### config.mk
export PLATFORM = asap7
export DESIGN_NAME = vm_multi_item
export DESIGN_NICKNAME = d
export VERILOG_FILES = /design/src/rtl/vm_multi_item_pkg.sv /design/src/rtl/vm_multi_item_watchdog.sv /design/src/rtl/vm_multi_item.sv
export SDC_FILE = /design/constraint.sdc
export NUM_CORES = 1
export LEC_CHECK = 0
export BUFFER_PORTS_ARGS = -buffer_cell BUFx4_ASAP7_75t_R
export CAP_MARGIN = 20
export CORE_MARGIN = 1
export CORE_UTILIZATION = 40
export CORNER = TC
export DETAILED_ROUTE_END_ITERATION = 16
export SLEW_MARGIN = 15
export SYNTH_ARGS = -nofsm -noshare
export SYNTH_HDL_FRONTEND = slang
export SYNTH_SLANG_ARGS = --single-unit
### constraint.sdc
# times in ps, capacitances in fF
create_clock -name clk -period 1746 [get_ports clk]
set_input_delay 436.5 -clock clk [delete_from_list [all_inputs] [get_ports clk]]
set_output_delay 436.5 -clock clk [all_outputs]
set_load 0.5 [all_outputs]
### src/rtl/vm_multi_item_pkg.sv
// Shared types and constants for the multi-item vending controller.
package vm_multi_item_pkg;

    localparam int unsigned NUM_STATES   = 7;
    localparam int unsigned IDLE_IDX     = 0;
    localparam int unsigned CHECK_IDX    = 1;
    localparam int unsigned COLLECT_IDX  = 2;
    localparam int unsigned EVAL_IDX     = 3;
    localparam int unsigned DISPENSE_IDX = 4;
    localparam int unsigned REFUND_IDX   = 5;
    localparam int unsigned RESTOCK_IDX  = 6;

    typedef enum logic [NUM_STATES-1:0] {
        S_IDLE     = NUM_STATES'(1 << IDLE_IDX),
        S_CHECK    = NUM_STATES'(1 << CHECK_IDX),
        S_COLLECT  = NUM_STATES'(1 << COLLECT_IDX),
        S_EVAL     = NUM_STATES'(1 << EVAL_IDX),
        S_DISPENSE = NUM_STATES'(1 << DISPENSE_IDX),
        S_REFUND   = NUM_STATES'(1 << REFUND_IDX),
        S_RESTOCK  = NUM_STATES'(1 << RESTOCK_IDX)
    } fsm_state_t;

    typedef enum logic [1:0] {
        ST_IDLE         = 2'b00,
        ST_AVAILABLE    = 2'b01,
        ST_OUT_OF_STOCK = 2'b10,
        ST_ERROR        = 2'b11
    } status_t;

    localparam int unsigned NICKEL_C  = 5;
    localparam int unsigned DIME_C    = 10;
    localparam int unsigned QUARTER_C = 25;

    // Coin code to value in cents.
    function automatic int unsigned coin_value(input logic [1:0] coin);
        case (coin)
            2'b01:   return NICKEL_C;
            2'b10:   return DIME_C;
            2'b11:   return QUARTER_C;
            default: return 0;
        endcase
    endfunction

endpackage

### src/rtl/vm_multi_item_watchdog.sv
// Loadable down-counter; expire_c pulses when an enabled count reaches zero.
module vm_watchdog #(
    parameter int unsigned TIMEOUT_CYC = 512
) (
    input  logic clk,
    input  logic rst,
    input  logic reload,
    input  logic en,
    output logic expire_c
);

    localparam int unsigned CNT_W = $clog2(TIMEOUT_CYC);

    logic [CNT_W-1:0] cnt_q;

    always_ff @(posedge clk) begin
        if (rst || reload) begin
            cnt_q <= CNT_W'(TIMEOUT_CYC - 1);
        end else if (en && (cnt_q != '0)) begin
            cnt_q <= cnt_q - CNT_W'(1);
        end
    end

    assign expire_c = en && !reload && (cnt_q == '0);

endmodule

### src/rtl/vm_multi_item.sv
// Multi-item vending controller with restock port, change/refund and watchdog.
// Define VM_AUTO_REFUND_EN to refund (rather than forfeit) the amount on timeout.
module vm_multi_item
    import vm_multi_item_pkg::*;
#(
    parameter int unsigned NUM_ITEMS   = 8,
    parameter int unsigned COUNT_W     = 4,
    parameter int unsigned COST_W      = 8,
    parameter int unsigned BAL_W       = 16,
    parameter int unsigned TIMEOUT_CYC = 512,
    localparam int unsigned ITEM_W     = $clog2(NUM_ITEMS)
) (
    input  logic              clk,
    input  logic              hrst,
    input  logic              srst,
    input  logic [1:0]        coins,
    input  logic              btn_valid,
    input  logic [ITEM_W-1:0] buttons,
    input  logic              select,
    input  logic              cancel,
    input  logic              valid,
    input  logic [ITEM_W-1:0] item,
    input  logic [COUNT_W-1:0] count,
    input  logic [COST_W-1:0] cost,
    output logic [ITEM_W-1:0] product,
    output logic              product_valid,
    output logic [1:0]        status,
    output logic [BAL_W-1:0]  balance,
    output logic              change_valid,
    output logic [COST_W-1:0] info
);

    localparam int unsigned MAX_STOCK = 2**COUNT_W - 1;

    fsm_state_t         state_q, state_d;
    logic [BAL_W-1:0]   amount_q, amount_d;
    logic [ITEM_W-1:0]  sel_q, sel_d;
    logic               restock_done_q, restock_done_d;
    logic [COUNT_W-1:0] stock_q [NUM_ITEMS];
    logic [COST_W-1:0]  price_q [NUM_ITEMS];

    logic               stock_we, price_we;
    logic [ITEM_W-1:0]  stock_idx;
    logic [COUNT_W-1:0] stock_wd;
    logic [BAL_W:0]     coin_sum;
    logic [COUNT_W:0]   restock_sum;
    logic [BAL_W-1:0]   price_ext;

    logic [ITEM_W-1:0]  product_d;
    logic               product_valid_d, change_valid_d;
    status_t            status_d;
    logic [BAL_W-1:0]   balance_d;
    logic [COST_W-1:0]  info_d;
    logic               expire_c;

    vm_watchdog #(.TIMEOUT_CYC(TIMEOUT_CYC)) u_watchdog (
        .clk      (clk),
        .rst      (hrst),
        .reload   (!state_q[COLLECT_IDX] || (coins != 2'b00)),
        .en       (state_q[COLLECT_IDX]),
        .expire_c (expire_c)
    );

    // Next-state, datapath enables and next output values.
    always_comb begin
        state_d         = state_q;
        amount_d        = amount_q;
        sel_d           = sel_q;
        restock_done_d  = 1'b0;
        stock_we        = 1'b0;
        price_we        = 1'b0;
        stock_idx       = sel_q;
        stock_wd        = stock_q[sel_q];
        product_d       = '0;
        product_valid_d = 1'b0;
        status_d        = ST_IDLE;
        balance_d       = '0;
        change_valid_d  = 1'b0;
        coin_sum        = {1'b0, amount_q} + (BAL_W+1)'(coin_value(coins));
        restock_sum     = {1'b0, stock_q[item]} + {1'b0, count};
        price_ext       = BAL_W'(price_q[sel_q]);

        unique case (1'b1)
            state_q[IDLE_IDX]: begin
                if (valid) begin
                    state_d = S_RESTOCK;
                end else if (btn_valid) begin
                    if ({1'b0, buttons} >= (ITEM_W+1)'(NUM_ITEMS)) begin
                        status_d = ST_ERROR;
                    end else begin
                        sel_d   = buttons;
                        state_d = S_CHECK;
                    end
                end
            end
            state_q[CHECK_IDX]: begin
                if (stock_q[sel_q] != '0) begin
                    status_d = ST_AVAILABLE;
                    state_d  = S_COLLECT;
                end else begin
                    status_d = ST_OUT_OF_STOCK;
                    state_d  = S_IDLE;
                end
            end
            state_q[COLLECT_IDX]: begin
                status_d = ST_AVAILABLE;
                if (coin_sum[BAL_W]) begin
                    amount_d = '1;
                    status_d = ST_ERROR;
                end else begin
                    amount_d = coin_sum[BAL_W-1:0];
                end
                if (cancel) begin
                    state_d = S_REFUND;
                end else if (select) begin
                    state_d = S_EVAL;
                end else if (expire_c) begin
`ifdef VM_AUTO_REFUND_EN
                    state_d = S_REFUND;
`else
                    state_d  = S_IDLE;
                    amount_d = '0;
                    status_d = ST_ERROR;
`endif
                end
            end
            state_q[EVAL_IDX]: begin
                if (amount_q >= price_ext) begin
                    product_d       = sel_q;
                    product_valid_d = 1'b1;
                    balance_d       = amount_q - price_ext;
                    change_valid_d  = (balance_d != '0);
                    state_d         = S_DISPENSE;
                end else begin
                    status_d = ST_AVAILABLE;
                    state_d  = S_COLLECT;
                end
            end
            state_q[DISPENSE_IDX]: begin
                stock_we = 1'b1;
                stock_wd = stock_q[sel_q] - COUNT_W'(1);
                amount_d = '0;
                state_d  = S_IDLE;
            end
            state_q[REFUND_IDX]: begin
                balance_d      = amount_q;
                change_valid_d = (amount_q != '0);
                amount_d       = '0;
                state_d        = S_IDLE;
            end
            state_q[RESTOCK_IDX]: begin
                restock_done_d = 1'b1;
                // Only the first cycle of a supplier session applies the update.
                if (!restock_done_q) begin
                    if (restock_sum > (COUNT_W+1)'(MAX_STOCK)) begin
                        status_d = ST_ERROR;
                    end else begin
                        stock_we  = 1'b1;
                        stock_idx = item;
                        stock_wd  = restock_sum[COUNT_W-1:0];
                    end
                    price_we = (cost != '0);
                end
                if (!valid) state_d = S_IDLE;
            end
            default: state_d = S_IDLE;
        endcase

        // Soft reset abandons the transaction but never touches the tables.
        if (srst) begin
            state_d = ((state_q[COLLECT_IDX] || state_q[EVAL_IDX]) && (amount_q != '0))
                      ? S_REFUND : S_IDLE;
            amount_d        = (state_d == S_REFUND) ? amount_q : '0;
            restock_done_d  = 1'b0;
            stock_we        = 1'b0;
            price_we        = 1'b0;
            product_d       = '0;
            product_valid_d = 1'b0;
            status_d        = ST_IDLE;
            balance_d       = '0;
            change_valid_d  = 1'b0;
        end

        info_d = ((state_d == S_CHECK) || (state_d == S_COLLECT)) ? price_q[sel_d] : '0;
    end

    // State, tables and registered outputs.
    always_ff @(posedge clk) begin
        if (hrst) begin
            state_q        <= S_IDLE;
            amount_q       <= '0;
            sel_q          <= '0;
            restock_done_q <= 1'b0;
            product        <= '0;
            product_valid  <= 1'b0;
            status         <= ST_IDLE;
            balance        <= '0;
            change_valid   <= 1'b0;
            info           <= '0;
            for (int unsigned i = 0; i < NUM_ITEMS; i++) begin
                stock_q[i] <= '0;
                price_q[i] <= '0;
            end
        end else begin
            state_q        <= state_d;
            amount_q       <= amount_d;
            sel_q          <= sel_d;
            restock_done_q <= restock_done_d;
            product        <= product_d;
            product_valid  <= product_valid_d;
            status         <= status_d;
            balance        <= balance_d;
            change_valid   <= change_valid_d;
            info           <= info_d;
            if (stock_we) stock_q[stock_idx] <= stock_wd;
            if (price_we) price_q[item]      <= cost;
        end
    end

endmodule

==> flow_metrics.env <==
export IMPL_final_common_cell="DFFHQNx1"
export IMPL_drt_pass1_iterations=4
export IMPL_worstPathRequired_ps=1814
export IMPL_holdWs_ps=64.2
export IMPL_ys_flop_type="DFFHQNx1"
export IMPL_p_leak_nw=157
export IMPL_clock_latency_ps=88
export IMPL_netlist_instances=1248
export IMPL_grt_usage_pct=8.98
export IMPL_postRouteAntennaNets=0
export IMPL_die_x_um=21.3
export IMPL_seq_area_frac_synth_pct=32.0
export IMPL_core_um2=369
export IMPL_postCtsHoldBufs=0
export IMPL_worstPathCellList="BUFx4 > INVx1 > OR3x1 > AO21x1 > OA211x2 > NAND2x1 > AND2x2 > FAx1 > INVx1 > FAx1 > NAND2x1 > AO31x2 > NOR2x1 > OR3x1 > AO21x1 > AO21x1 > OAI21x1 > OA21x2"
export IMPL_postCtsSetupBuffers=0
export IMPL_cts_resized=0
export IMPL_synth_distinct_cells=44
export IMPL_cap_violations=0
export IMPL_critPathLaunch="item[1]"
export IMPL_num_io_pins=58
export IMPL_gr_total_overflow=0
export IMPL_crit_family="compound AO/OA/AOI/OAI gates"
export IMPL_viasPerCell=7.74
export IMPL_cts_tree="done"
export IMPL_critPathMostFrequentCell="AO21x1"
export IMPL_area_delta_synth_final_pct=5.93
export IMPL_status="finished, final reports clean"
export IMPL_port_buffers=57
export IMPL_gp_congestion=0.586
export IMPL_slowest_stage="AO21x1"
export IMPL_pwr_share_comb_pct=16.1
export IMPL_dieArea_um2=453
export IMPL_p_switching_mw=0.0751
export IMPL_fmax_mhz=1070
export IMPL_wl_per_cell_um=2.46
export IMPL_worstPathArrival_ps=1005
export IMPL_hold_viol=0
export IMPL_synth_fp_nets=1280
export IMPL_postSynth_asyncResetShare_pct=0
export IMPL_grt_max_degree=66
export IMPL_rows=71
export IMPL_drcViolationCount=0
export IMPL_nFillCells=1869
export IMPL_cp_buffers_inverters=3
export IMPL_relSlewSlack_pct=27.0
export IMPL_ir_drop_v=0.000589
export IMPL_tns_ps=0
export IMPL_grt_pass1_vias=9351
export IMPL_cts_buffer_depth=2
export IMPL_fin_crit_ps=937
export IMPL_min_from="amount_q[15]"
export IMPL_drt_total_wl_um=3390
export IMPL_slew_violations=0
export IMPL_drive_gt1_share_pct=31.2
export IMPL_finalSetupViolCount=0
export IMPL_die_h_um=21.3
export IMPL_syn_area_per_cell_um2=0.119
export IMPL_rsz0062_at_grt="false"
export IMPL_numCtsBuffers=17
export IMPL_worstHoldPathType="flop to flop"
export IMPL_p_seq_share_pct=42.3
export IMPL_worst_path_largest_cell_delay_ps=52
export IMPL_num_antenna_cells=0
export IMPL_pwr_share_clk_pct=41.6
export IMPL_cell_internal_pwr_mw=0.193
export IMPL_cts_sinks=163
export IMPL_start_kind="input port"
export IMPL_fin_crit_sh_pct=53.7
export IMPL_power_density_nw_per_um2=1700
export IMPL_tightest_slew_ps=234
export IMPL_worstPathMaxFanout=18
export IMPL_clock_skew_ps=7.45
export IMPL_wl_m2_um=1400
export IMPL_dr_wl_m3_um=1650
export IMPL_cts_root_buffer="BUFx4"
export IMPL_synth_seq_cells=163
export IMPL_clkTransAtPathRegs_ps=17
export IMPL_hpwlAfterDp_um=2390
export IMPL_syn_area_um2=149
export IMPL_worstReg2RegStart="sel_q[0]"
export IMPL_route_m4_wl_um=278
export IMPL_vias=10675
export IMPL_yosys_warnings=1
export IMPL_crit_path_end_kind="flop"
export IMPL_nets=1257
export IMPL_start_util_pct=40.3
export IMPL_critical_path_class="input port to flop"
export IMPL_grt_pass1_wl_um=5150
export IMPL_drt_iter0_drc=238
export IMPL_final_cell_mix="162 x DFFHQNx1, 150 x INVx1, 109 x NAND2x1, 106 x AO21x1, 99 x OA21x2"
export IMPL_swShare_pct=28.0
export IMPL_htreeDepth=4
## registers in the layout, indices dropped and copies added, names as in the netlist, 2 cells and up
| register | count |
|---|---|
| info | 8 |
| stock_q | 32 |
| balance | 16 |
| state_q | 7 |
| u_watchdog.cnt_q | 9 |
| price_q | 64 |
| amount_q | 16 |
| product | 3 |
| sel_q | 3 |
| status | 2 |
## through the flow
stage	cells	total power [mW]	setup slack [ps]	utilization [%]	instance area, um2
finish	1380	0.268	809	42.7	157
floorplan	1248	0.156	806	-	149
global route	1380	0.274	798	42.7	157
CTS	1380	0.269	823	42.7	157
global placement	1348	0.160	737	40.9	151
detailed placement	1348	0.161	729	40.9	151
## layer usage
layer	track usage [%]	part of all wire, %	up-vias
M1	-	-	4221
M2	21.5	41	5857
M3	17.9	49	530
M4	2.18	8.2	67
M5	1.93	1.9	0
M6	0	0	0
M7	0	0	-
## final timing paths
kind                         to  slack, ps  cells after the start
setup / recovery  stock_q[3][2]        809                     18
setup reg to reg        info[3]        975                     14
hold reg to reg     balance[15]         64                      1
hold / removal      balance[15]         64                      1
## area by class of cell
| class | instances | area [um2] | share of cell area, % |
|---|---|---|---|
| clock buffer | 21 | 4.75 | 3.02 |
| clock inverter | 11 | 1.85 | 1.18 |
| inverter | 152 | 6.71 | 4.26 |
| multi-input combinational | 831 | 86.3 | 54.8 |
| sequential | 163 | 47.6 | 30.2 |
| tap | 142 | 4.14 | 2.63 |
| timing repair buffer | 60 | 6.08 | 3.86 |
## logic make-up (layout without fill, tap and decap cells)
group                    after synthesis  after routing  share of synthesized area, %
AO/OA/AOI/OAI                        435            435                          32.5
flip-flops                           163            163                          32.0
XOR/XNOR                              22             22                          2.37
AND/OR/NAND/NOR                      367            367                          22.4
adder cells (fa/ha/maj)                7              7                         0.864
buffers and inverters                254            244                          9.93
## worst reg2reg max path, stage delays in order, from the launching register on
cell and delay, ps:
DFFHQNx1 135, INVx1 111, OA211x2 84, OR3x1 40, AND2x2 30, NAND2x1 14
FAx1 33, OR2x2 33, OA31x2 25, AO32x1 40, OR4x1 55, AO31x2 56
OA21x2 38, OA22x2 36, AND5x1 32
## cell usage after synthesis, drive strengths merged, types with 5 or more instances
cell | number | area [um2]
AO32 | 7 | 0.816
AO22 | 7 | 0.919
BUF | 102 | 8.05
OR2 | 22 | 1.92
AND3 | 17 | 1.49
AO221 | 5 | 0.729
XOR2 | 9 | 1.44
XNOR2 | 13 | 2.08
AND5 | 11 | 1.28
AO33 | 5 | 0.729
OAI22 | 6 | 0.875
AND4 | 10 | 1.02
OA21 | 99 | 10.1
NAND2 | 109 | 9.54
INV | 152 | 6.71
AO21 | 106 | 9.27
AOI21 | 18 | 2.10
OA211 | 71 | 8.28
AND2 | 60 | 5.31
FA | 5 | 1.02
DFFHQN | 163 | 47.5
OR3 | 88 | 7.70
NOR2 | 32 | 2.80
OR4 | 11 | 1.12
OAI21 | 91 | 10.6
AOI211 | 8 | 1.40
## power groups by stage
| stage | registers, mW | clock network [mW] | logic (mW) |
|---|---|---|---|
| after floorplan | 0.116 | 0 | 0.0395 |
| after global placement | 0.117 | 0 | 0.0429 |
| after detailed placement | 0.117 | 0 | 0.0431 |
| after CTS | 0.113 | 0.113 | 0.0432 |
| after global routing | 0.113 | 0.116 | 0.0452 |
| final | 0.113 | 0.112 | 0.0433 |
No activity file was read; power rests on OpenSTA's default activity.
